File: src/rtl/viterbi_decoder.sv
// rtl/viterbi_decoder.sv - hard-decision K=3 rate-1/2 (7,5) Viterbi decoder, optional VITDEC_ERRCNT_EN error counter
module viterbi_decoder #(
    parameter int TB_DEPTH = 15,
    parameter int PM_W     = 5
) (
    input  logic        Clock,
    input  logic        reset,
    input  logic        in,
    output logic        out,
    output logic        out_valid
`ifdef VITDEC_ERRCNT_EN
    ,
    output logic [15:0] err_cnt
`endif
);

    localparam int CNT_W = $clog2(TB_DEPTH);
    localparam logic [PM_W-1:0] PM_MAX  = '1;
    localparam logic [PM_W-1:0] PM_INIT = (PM_W > 2) ? PM_W'(4) : PM_MAX;
    localparam logic [CNT_W-1:0] CNT_LAST = CNT_W'(TB_DEPTH - 1);

    logic                phase;
    logic                r0;
    logic [CNT_W-1:0]    cnt;
    logic [PM_W-1:0]     pm    [4];
    logic [TB_DEPTH-1:0] sp    [4];
    logic [PM_W-1:0]     pm_nx [4];
    logic [TB_DEPTH-1:0] sp_nx [4];
    logic [PM_W:0]       raw   [4];
    logic [1:0]          bm_ch [4];
    logic [PM_W:0]       mn;
    logic [PM_W:0]       diff;
    logic [1:0]          best;

    // Hamming distance between the received pair and the branch label of pred -> {u,pred[1]}
    function automatic logic [1:0] branch_metric(input logic [1:0] pred, input logic u,
                                                 input logic a, input logic b);
        logic g0, g1;
        g0 = u ^ pred[1] ^ pred[0];
        g1 = u ^ pred[0];
        return {1'b0, a ^ g0} + {1'b0, b ^ g1};
    endfunction

    always_comb begin
        mn   = '0;
        diff = '0;
        best = 2'd0;
        for (int n = 0; n < 4; n++) begin
            logic [1:0]    nn, p0, p1, b0, b1;
            logic [PM_W:0] c0, c1;
            nn = 2'(n);
            p0 = {nn[0], 1'b0};
            p1 = {nn[0], 1'b1};
            b0 = branch_metric(p0, nn[1], r0, in);
            b1 = branch_metric(p1, nn[1], r0, in);
            c0 = {1'b0, pm[p0]} + (PM_W+1)'(b0);
            c1 = {1'b0, pm[p1]} + (PM_W+1)'(b1);
            if (c1 < c0) begin
                raw[n]   = c1;
                bm_ch[n] = b1;
                sp_nx[n] = {sp[p1][TB_DEPTH-2:0], nn[1]};
            end else begin
                raw[n]   = c0;
                bm_ch[n] = b0;
                sp_nx[n] = {sp[p0][TB_DEPTH-2:0], nn[1]};
            end
        end
        mn = raw[0];
        for (int n = 1; n < 4; n++)
            if (raw[n] < mn) mn = raw[n];
        for (int n = 0; n < 4; n++) begin
            diff     = raw[n] - mn;
            pm_nx[n] = (diff > {1'b0, PM_MAX}) ? PM_MAX : diff[PM_W-1:0];
        end
        for (int n = 1; n < 4; n++)
            if (pm_nx[n] < pm_nx[best]) best = 2'(n);
    end

    always_ff @(posedge Clock) begin
        if (!reset) begin
            phase     <= 1'b0;
            r0        <= 1'b0;
            cnt       <= '0;
            out       <= 1'b0;
            out_valid <= 1'b0;
            pm[0]     <= '0;
            for (int n = 1; n < 4; n++) pm[n] <= PM_INIT;
            for (int n = 0; n < 4; n++) sp[n] <= '0;
        end else begin
            phase <= ~phase;
            if (!phase) begin
                r0 <= in;
            end else begin
                pm  <= pm_nx;
                sp  <= sp_nx;
                out <= sp_nx[best][TB_DEPTH-1];
                if (cnt == CNT_LAST) out_valid <= 1'b1;
                else                 cnt <= cnt + 1'b1;
            end
        end
    end

`ifdef VITDEC_ERRCNT_EN
    always_ff @(posedge Clock) begin
        if (!reset)
            err_cnt <= '0;
        else if (phase && bm_ch[best] != 2'd0 && err_cnt != 16'hFFFF)
            err_cnt <= err_cnt + 16'd1;
    end
`endif

endmodule

File: config.mk
export PLATFORM = asap7
export DESIGN_NAME = viterbi_decoder
export DESIGN_NICKNAME = d
export VERILOG_FILES = /design/src/rtl/viterbi_decoder.sv
export SDC_FILE = /design/constraint.sdc
export NUM_CORES = 1
export LEC_CHECK = 0
export BUFFER_PORTS_ARGS = -buffer_cell BUFx3_ASAP7_75t_R
export CORE_ASPECT_RATIO = 0.9
export CORE_MARGIN = 1.2
export CORE_UTILIZATION = 30
export CORNER = BC
export DETAILED_ROUTE_END_ITERATION = 16
export PLACE_DENSITY_LB_ADDON = 0.1
export SETUP_SLACK_MARGIN = 20.0
export SLEW_MARGIN = 20
export SYNTH_ARGS = -nofsm -noshare
export SYNTH_HDL_FRONTEND = slang
export SYNTH_SLANG_ARGS = --single-unit
File: constraint.sdc
# times in ps, capacitances in fF
create_clock -name Clock -period 1890 [get_ports Clock]
set_clock_uncertainty 10 [all_clocks]
set_input_delay 378 -clock Clock [delete_from_list [all_inputs] [get_ports Clock]]
set_output_delay 378 -clock Clock [all_outputs]
set_load 0.5 [all_outputs]
# After elaboration in Yosys (flattened, before gate mapping)
# Cells that the tools add are included.
[word_totals] n_memories=0 input_bits=3 wordCells=84 mem_bits_ro=0 out_inout_bits=2 mem_bits_rw=0 regBits=84 latch_bits=0
[op_classes] div=0 shift=0 reduce_logical=2 eq_ne=1 n_addsub=17 bitwise_logic=7 n_mux=27 n_lt_le_gt_ge=17 mul=0
[op_table] cell="two-way mux 15 bit" n=6
[op_table] cell="adder 5 x 2 -> 6 bit" n=8
[op_table] cell="less-than comparator 6 bit" n=7
[op_table] cell="two-way mux 6 bit" n=7
[op_table] cell="two-way mux 5 bit" n=8
[op_table] cell="binary-select mux 15 bit (select 2 bit)" n=1
[op_table] cell="> comparator 6 x 5 -> 1 bit (second input constant)" n=4
[op_table] cell="subtractor 6 bit" n=4
[op_table] cell="binary-select mux 5 bit (select 2 bit)" n=2
[op_table] cell="less-than comparator 5 bit" n=3
[op_table] cell="greater-or-equal comparator 3 bit (second input constant)" n=3
[op_table] cell="NOT 2 -> 3 bit" n=3
[op_table] cell="adder 1 x 1 -> 2 bit" n=4
[op_table] cell="adder 4 x 1 -> 4 bit (second input constant)" n=1
[op_table] cell="== test 4 bit (second input constant)" n=1
[op_table] cell="two-way mux 2 bit" n=2
[op_table] cell="NOT 1 bit" n=4
[op_table] cell="AND reduction 2 bit" n=2
[op_table] cell="two-way mux 1 bit" n=1

# Depth between registers and ports, before layout
# Gate-level depths: netlist of the first run.
[logic_depth] word_depth=32 ltp_mapped=36 depth_no_buf=31

# Least setup slack after synthesis of the first run
# No wires, ideal clock.
[synth_timing] kind="input-to-reg" startpoint="input port in" endpoint="register pm[9] (netlist bit)" setup_ps=8.9 required_time_ps=1871.1 path_slack_ps=721.2 n_path_buf=6 stages=36 t_arrival_ps=1149.9 path_cell_list="BUFx3 > XOR2x2 > OR2x2 > BUFx2 > FAx1 > INVx1 > OR3x2 > OA211x2 > AO221x1 > BUFx3 > OAI21x1 > AO21x2 > INVx3 > AO221x1 > AND5x2 > NOR3x1 > BUFx3 > AOI221x1 > OR4x1 > AO21x2 > NAND2x2 > BUFx3 > AOI21x1 > NAND3x2 > NAND2x1 > NOR2x1 > AO21x1 > BUFx3 > INVx3 > MAJx2 > MAJx2 > FAx1 > XNOR2x2 > XNOR2x2 > OR3x1 > OA221x2"
[synth_between] elab_chain_cells=14 word_cells_on_any_way=30 classes_between="13 x add/sub; 8 x order compare; 8 x mux; 1 x bitwise"
[synth_rtl] item="start, declared" line="8" text="input logic in,"
[synth_rtl] item="NOT 1 bit (no line)"
[synth_rtl] item="adder 1 x 1 -> 2 bit" line="41" text="return {1'b0, a ^ g0} + {1'b0, b ^ g1};"
[synth_rtl] item="adder 5 x 2 -> 6 bit" line="57" text="c1 = {1'b0, pm[p1]} + (PM_W+1)'(b1);"
[synth_rtl] item="less-than comparator 6 bit" line="58" text="if (c1 < c0) begin"
[synth_rtl] item="two-way mux 6 bit" line="58"
[synth_rtl] item="less-than comparator 6 bit" line="70" text="if (raw[n] < mn) mn = raw[n];"
[synth_rtl] item="two-way mux 6 bit" line="70"
[synth_rtl] item="less-than comparator 6 bit" line="70"
[synth_rtl] item="two-way mux 6 bit" line="70"
[synth_rtl] item="less-than comparator 6 bit" line="70"
[synth_rtl] item="two-way mux 6 bit" line="70"
[synth_rtl] item="subtractor 6 bit (*)" line="72" text="diff = raw[n] - mn;"
[synth_rtl] item="> comparator 6 x 5 -> 1 bit" line="73" text="pm_nx[n] = (diff > {1'b0, PM_MAX}) ? PM_MAX : diff[PM_W-1:0];"
[synth_rtl] item="two-way mux 5 bit (*)" line="73"
[synth_rtl] item="end signal, assigned" line="94" text="pm <= pm_nx;"
[synth_rtl] item="end, declared" line="25" text="logic [PM_W-1:0] pm [4];"
# Every way passes the cells marked *; elsewhere a longest branch is shown, timed or not.
# A chain may end at the register's enable or synchronous reset.

# Worst setup path in the final report of the first run
# Same ends and word-level chain as after synthesis.

==> flow_metrics.py, run 1 <==
metrics = {
    "die": {
        "io_pins": 5,
        "fp.dieH_um": 20.0,
        "rows": 64,
        "chipWidth_um": 21.9,
        "core_um2": 336,
        "die-area_um2": 438,
        "start_util": 0.307,
    },
    "cts": {
        "cts_root_buf": "BUFx4",
        "ctsHoldBuffers": 0,
        "clk_pin_slew_ps": 19,
        "clk-insertion-delay-late_ps": 51,
        "tritoncts": "built",
        "cts_buffers": 9,
        "cts_resized": 0,
        "clock_sinks": 78,
        "cts_buffer_depth": 2,
        "h-tree-depth": 3,
        "cts_setup_buffers": 0,
    },
    "cells_and_area": {
        "layout_common_cells": "AO21x1, DFFHQNx1, AND2x2",
        "diodes": 0,
        "drive_above_1_share": 0.337,
        "nets": 816,
        "n_fill_cell": 1578,
        "final_common_cell": "AO21x1",
        "area_delta_synth_final_pct": 2.66,
    },
    "worst_hold_path": {
        "hold_start": "out",
        "hold_end": "out",
        "min_path_cells": 1,
        "hold_path_class": "register to register",
    },
    "critical_path": {
        "reg2reg_depth": 30,
        "path_class": "input pin to register",
        "slowest_delay_ps": 57,
        "worstReg2RegStart": "r0",
        "critPathCaptureType": "register",
        "cp_slowest_cell": "AOI221x1",
        "start_kind": "input pin",
        "worst_r2r_endpoint": "pm[9]",
        "required_ps": 1929,
        "r2r_slack_ps": 854,
        "critPathMostFrequentCell": "AO221x1",
        "crit_fanout": 17,
        "arrival_ps": 1339,
    },
    "detailed_routing": {
        "vias": 7935,
        "wl_per_cell_um": 2.92,
        "drc": 0,
        "drt-pass1-iter-count": 4,
        "wl_mm": 2.72,
        "avgViaCountPerCell": 8.50,
        "drtIter0Drc": 158,
        "antenna_left": 0,
    },
    "timing": {
        "fin_crit_sh": 0.688,
        "tightestPinTransition_ps": 177,
        "fmax_mhz": 769,
        "slew_headroom": 0.446,
        "fin_setup_tns_ps": 0,
        "finalHoldViolations": 0,
        "drv_slew": 0,
        "fin_crit_ps": 1300,
        "rsz0062_at_grt": "no",
        "setup_viol": 0,
    },
    "outcome": {
        "status": "finished, final reports clean",
    },
    "synthesis": {
        "ys_types": 50,
        "synthFlopType": "DFFHQNx1",
        "synth_warnings": 1,
        "synthTopCellsByArea": "DFFHQNx1, AO21x1, OAI22x1, AND2x2, XNOR2x2",
        "yosysTopAreaCellShare": 0.221,
        "ys_seq_area_frac": 0.221,
        "yosysTopAreaCell": "DFFHQNx1",
        "async_flop_share": 0,
        "synth-seq-cells": 78,
        "postSynthCellCount": 836,
        "syn_nets": 851,
        "syn_area_per_cell_um2": 0.123,
        "syn-cell-area_um2": 103,
    },
    "global_routing": {
        "grtUsageTotal": 0.0745,
        "grt_pass1_wl_mm": 4.09,
        "grt_pass1_vias": 6884,
        "grt_max_degree": 43,
        "grt_overflow": 0,
    },
    "placed_design": {
        "globalplace.congestion": 0.595,
        "portBuffers": 4,
        "hpwl_mm": 2.06,
    },
    "job": {
        "cap_violations": 0,
    },
}
## layout make-up
| class | count | area (µm²) | share of cell area |
|---|---|---|---|
| flip-flops and latches | 78 | 22.7 | 0.215 |
| clock buffers | 13 | 1.82 | 0.0172 |
| well taps | 128 | 3.73 | 0.0353 |
| inverters | 62 | 2.81 | 0.0266 |
| clock inverters | 3 | 0.744 | 0.00703 |
| repair buffers | 7 | 0.612 | 0.00579 |
| multi-input cells | 643 | 73.3 | 0.693 |
## state kept, by name, summed over array words and instances (netlist names)
signal     count
out            1
pm            20
cnt            4
r0             1
sp            50
phase          1
out_valid      1
## per-stage QoR
stage               area [µm²]  cells  worst slack (ps)  hold slack, ps   util
floorplan                  103    836               721            24.4      -
global placement           103    918               559            25.6  0.307
detailed placement         103    918               546            25.9  0.307
CTS                        106    934               608            26.1  0.315
global route               106    934               564            27.2  0.315
finish                     106    934               590            26.0  0.315
## cell families (layout without fill, tap and decap cells)
logic type      count (synthesis)  in the layout  synth area share
compound gates                291            291             0.342
simple gates                  274            274             0.247
buf+inv                       115             85            0.0689
flops                          78             78             0.221
xor+xnor                       47             47            0.0732
fa+ha+maj                      31             31            0.0480
## cell usage after synthesis (all sizes together) (5+ instances only)
| cell | instances |
|---|---|
| AND3 | 39 |
| AOI211 | 5 |
| AO221 | 17 |
| DFFHQN | 78 |
| INV | 62 |
| AND2 | 63 |
| OR4 | 14 |
| MAJ | 19 |
| OA211 | 31 |
| AOI21 | 13 |
| OAI21 | 16 |
| NOR2 | 28 |
| NAND2 | 57 |
| XNOR2 | 34 |
| AO32 | 9 |
| XOR2 | 13 |
| OR3 | 36 |
| OR2 | 22 |
| FA | 12 |
| OAI22 | 50 |
| AO21 | 88 |
| OA21 | 34 |
| BUF | 53 |
| AOI221 | 8 |
## critical path, delay by kind of cell
family                   cells  cell delay [ps]
buffers and inverters        4               76
adder cells (fa/ha/maj)      4               96
AO/OA/AOI/OAI               13              459
AND/OR/NAND/NOR              7              222
XOR/XNOR                     3               87
## worst max path at each step
stage               depth (start not counted)  slack, ps  from     to
floorplan                                  36        721    in  pm[9]
global placement                           31        559    in  pm[9]
detailed placement                         31        546    in  pm[9]
CTS                                        31        608    in  pm[9]
global route                               31        564    in  pm[9]
finish                                     31        590    in  pm[9]
## routing by layer
metal | vias up | track usage | wire, µm
M1 | 2924 | - | -
M2 | 4596 | 0.190 | 1190
M3 | 393 | 0.146 | 1340
M4 | 22 | 0.0141 | 178
M5 | 0 | 0.00915 | 20
M6 | 0 | 0 | 0
M7 | - | 0 | 0
Power of run 1 is not shown: default switching activity piles up to over one toggle a cycle in this logic, so the estimate is an artifact.
==> inputs of run 2 (changes only) <==
==> constraint.sdc (replaced) <==
# times in ps, capacitances in fF
create_clock -name Clock -period 1310 [get_ports Clock]
set_clock_uncertainty 10 [all_clocks]
set_input_delay 262 -clock Clock [delete_from_list [all_inputs] [get_ports Clock]]
set_output_delay 262 -clock Clock [all_outputs]
set_load 0.5 [all_outputs]
==> flow_metrics.py, run 2 (synthesis gave the netlist of run 1 again) <==
metrics = {
    "critical_path": {
        "required_ps": 1350,
        "cp_slowest_cell": "FAx1",
        "critPathCaptureType": "register",
        "arrival_ps": 1199,
        "crit_fanout": 15,
        "start_kind": "input pin",
        "slowest_delay_ps": 70,
        "critPathMostFrequentCell": "AO221x1",
        "path_class": "input pin to register",
    },
    "timing": {
        "tightestPinTransition_ps": 190,
        "setup_viol": 0,
        "fin_setup_tns_ps": 0,
        "rsz0062_at_grt": "no",
        "slew_headroom": 0.406,
        "fin_crit_sh": 0.885,
        "fmax_mhz": 862,
        "finalHoldViolations": 0,
        "fin_crit_ps": 1160,
        "drv_slew": 0,
    },
    "die": {
        "start_util": 0.307,
        "chipWidth_um": 21.9,
        "fp.dieH_um": 20.0,
        "core_um2": 336,
        "die-area_um2": 438,
        "rows": 64,
        "io_pins": 5,
    },
    "cells_and_area": {
        "nets": 818,
        "largest_reg_flops": 50,
        "register_area_um2": 22.7,
        "regMostFlops": "sp",
        "diodes": 0,
        "layout_common_cells": "AO21x1, DFFHQNx1, AND2x2",
        "n_fill_cell": 1527,
        "area_delta_synth_final_pct": 2.93,
        "drive_above_1_share": 0.338,
        "final_common_cell": "AO21x1",
        "top_regs": "sp: 50 flops, pm: 20 flops, cnt: 4 flops",
        "multiInputGateArea_um2": 73.3,
        "fin_area_um2": 106,
    },
    "detailed_routing": {
        "drc": 0,
        "wl_mm": 2.75,
        "avgViaCountPerCell": 8.41,
        "antenna_left": 0,
        "drtIter0Drc": 154,
        "wl_per_cell_um": 2.94,
        "vias": 7868,
        "drt-pass1-iter-count": 4,
    },
    "placed_design": {
        "hpwl_mm": 2.06,
        "placed_area_um2": 103,
        "portBuffers": 4,
        "globalplace.congestion": 0.615,
    },
    "cts": {
        "cts_buffer_depth": 2,
        "tritoncts": "built",
        "clk-insertion-delay-late_ps": 51,
        "cts_resized": 0,
        "clock_sinks": 78,
        "h-tree-depth": 3,
        "cts_root_buf": "BUFx4",
        "clk_pin_slew_ps": 20,
        "cts_buffers": 9,
        "cts_setup_buffers": 0,
        "ctsHoldBuffers": 0,
    },
    "global_routing": {
        "grt_pass1_wl_mm": 4.04,
        "grtUsageTotal": 0.0737,
        "grt_max_degree": 47,
        "grt_pass1_vias": 6841,
        "grt_overflow": 0,
    },
    "outcome": {
        "status": "finished, final reports clean",
    },
    "job": {
        "cap_violations": 0,
    },
    "worst_hold_path": {
        "hold_path_class": "register to register",
    },
}
==> run 2: metrics by stage <==
stage	instances	hold WS, ps	setup slack (ps)	utilization
floorplan	836	24.4	257	-
CTS	933	26.4	170	0.314
detailed placement	918	26.1	110	0.307
global placement	918	25.4	123	0.307
global route	935	27.0	135	0.316
finish	935	26.3	150	0.316
==> run 2: worst paths after layout <==
| kind | from | endpoint | slack, ps | cells after the start |
|---|---|---|---|---|
| setup reg to reg | r0 | pm[9] | 297 | 29 |
| setup / recovery | in | pm[9] | 150 | 30 |
| hold / removal | out | out | 26 | 1 |
| hold reg to reg | out | out | 26 | 1 |
==> run 2: layer usage <==
layer,global-route usage,routed length (µm),part of all wire,up-vias
M6,0,0,0,0
M7,0,0,0,-
M5,0.0131,43,0.016,0
M2,0.184,1200,0.44,4556
M1,-,-,-,2928
M4,0.0130,162,0.059,25
M3,0.146,1340,0.49,359
==> run 2: critical path, delay by kind of cell <==
family                   cells  cell delay [ps]
AND/OR/NAND/NOR              7              223
AO/OA/AOI/OAI               12              408
adder cells (fa/ha/maj)      4              126
buffers and inverters        4               68
XOR/XNOR                     3               88
==> run 2: layout make-up <==
cell class	instances	share of cell area
clock inverters	2	0.00206
multi-input cells	643	0.691
clock buffers	13	0.0187
well taps	128	0.0352
flip-flops and latches	78	0.215
repair buffers	9	0.0118
inverters	62	0.0265
Power of run 2 is left out for the same reason.
==> inputs of run 3 (changes only) <==
--- a/config.mk
+++ b/config.mk
@@ -8,10 +8,10 @@
 export BUFFER_PORTS_ARGS = -buffer_cell BUFx3_ASAP7_75t_R
 export CORE_ASPECT_RATIO = 0.9
 export CORE_MARGIN = 1.2
-export CORE_UTILIZATION = 30
+export CORE_UTILIZATION = 40
 export CORNER = BC
 export DETAILED_ROUTE_END_ITERATION = 16
-export PLACE_DENSITY_LB_ADDON = 0.1
+export PLACE_DENSITY = 0.63
 export SETUP_SLACK_MARGIN = 20.0
 export SLEW_MARGIN = 20
 export SYNTH_ARGS = -nofsm -noshare
==> flow_metrics.py, run 3 (synthesis gave the netlist of run 1 again) <==
metrics = {
    "detailed_routing": {
        "routed-wl-m3_mm": 1.11,
        "drt-pass1-iter-count": 4,
        "antenna_left": 0,
        "vias": 7773,
        "wl_mm": 2.30,
        "routedLengthm2_um": 955,
        "avgViaCountPerCell": 8.48,
        "m4_length_um": 212,
        "drtIter0Drc": 291,
        "wl_per_cell_um": 2.50,
        "drc": 0,
    },
    "timing": {
        "fin_setup_tns_ps": 0,
        "fin_crit_ps": 1151,
        "slew_headroom": 0.397,
        "setup_viol": 0,
        "drv_slew": 0,
        "tightestPinTransition_ps": 193,
        "fmax_mhz": 869,
        "rsz0062_at_grt": "no",
        "finalHoldViolations": 0,
        "fin_crit_sh": 0.879,
    },
    "cells_and_area": {
        "regMostFlops": "sp",
        "diodes": 0,
        "n_fill_cell": 1265,
        "largest_reg_flops": 50,
        "finalNonFillerCells": 917,
        "nets": 817,
        "drive_above_1_share": 0.338,
        "layout_common_cells": "AO21x1, DFFHQNx1, AND2x2",
        "area_delta_synth_final_pct": 1.81,
        "post-route-util": 0.419,
        "final_common_cell": "AO21x1",
        "top_regs": "sp: 50 flops, pm: 20 flops, cnt: 4 flops",
    },
    "critical_path": {
        "start_kind": "input pin",
        "path_class": "input pin to register",
        "arrival_ps": 1189,
        "crit_fanout": 15,
        "critPathCaptureType": "register",
        "cp_slowest_cell": "FAx1",
        "r2r_slack_ps": 308,
        "slowest_delay_ps": 70,
        "critPathMostFrequentCell": "AO221x1",
        "required_ps": 1348,
    },
    "die": {
        "chipWidth_um": 19.3,
        "fp.dieH_um": 17.6,
        "start_util": 0.412,
        "rows": 55,
        "io_pins": 5,
        "die-area_um2": 340,
        "core_um2": 250,
    },
    "cts": {
        "cts_buffers": 9,
        "clk-insertion-delay-late_ps": 50,
        "cts_root_buf": "BUFx4",
        "tritoncts": "built",
        "ctsHoldBuffers": 0,
        "clk_pin_slew_ps": 21,
        "cts_buffer_depth": 2,
        "clock_sinks": 78,
        "h-tree-depth": 3,
        "cts_resized": 0,
        "cts_setup_buffers": 0,
    },
    "placed_design": {
        "hpwl_mm": 1.69,
        "placedCellCount": 899,
        "portBuffers": 4,
        "globalplace.congestion": 0.580,
    },
    "job": {
        "cap_violations": 0,
    },
    "global_routing": {
        "grt_overflow": 0,
        "grt_max_degree": 48,
        "grt_pass1_vias": 6680,
        "grtUsageTotal": 0.0821,
        "grt_pass1_wl_mm": 3.56,
    },
    "outcome": {
        "status": "finished, final reports clean",
    },
    "worst_hold_path": {
        "hold_path_class": "register to register",
    },
}
==> run 3: cell type report <==
class	count	area (µm²)	share of cell area
multi-input cells	643	73.3	0.699
flip-flops and latches	78	22.7	0.217
well taps	110	3.21	0.0306
inverters	62	2.81	0.0268
repair buffers	8	1.17	0.0111
clock buffers	11	1.15	0.0110
clock inverters	5	0.510	0.00487
==> run 3: worst max-delay path, delay by kind of cell <==
kind / cells / cell delay [ps]
compound gates: 12 / 409
simple gates: 7 / 223
fa+ha+maj: 4 / 124
xor+xnor: 3 / 85
buf+inv: 4 / 67
==> run 3: per-stage QoR <==
stage	hold slack (ps)	cell area [µm²]	setup WS (ps)
after detailed placement	25.9	103	119
after floorplan	24.4	103	257
after global routing	28.0	105	137
after CTS	25.9	104	176
after global placement	25.5	103	131
final	25.5	105	159
==> run 3: routing by layer <==
layer / global-route usage / part of all wire / vias to the layer above
M3: 0.160 / 0.48 / 418
M5: 0.0117 / 0.0083 / 0
M1: - / - / 2927
M6: 0 / 0 / 0
M4: 0.0185 / 0.092 / 19
M2: 0.207 / 0.42 / 4409
M7: 0 / 0 / -
==> run 3: final timing paths <==
path              cells past startpoint  endpoint  start
hold / removal                        1       out    out
setup reg to reg                     29     pm[9]     r0
hold reg to reg                       1       out    out
setup / recovery                     30     pm[9]     in
Power of run 3 is left out for the same reason.
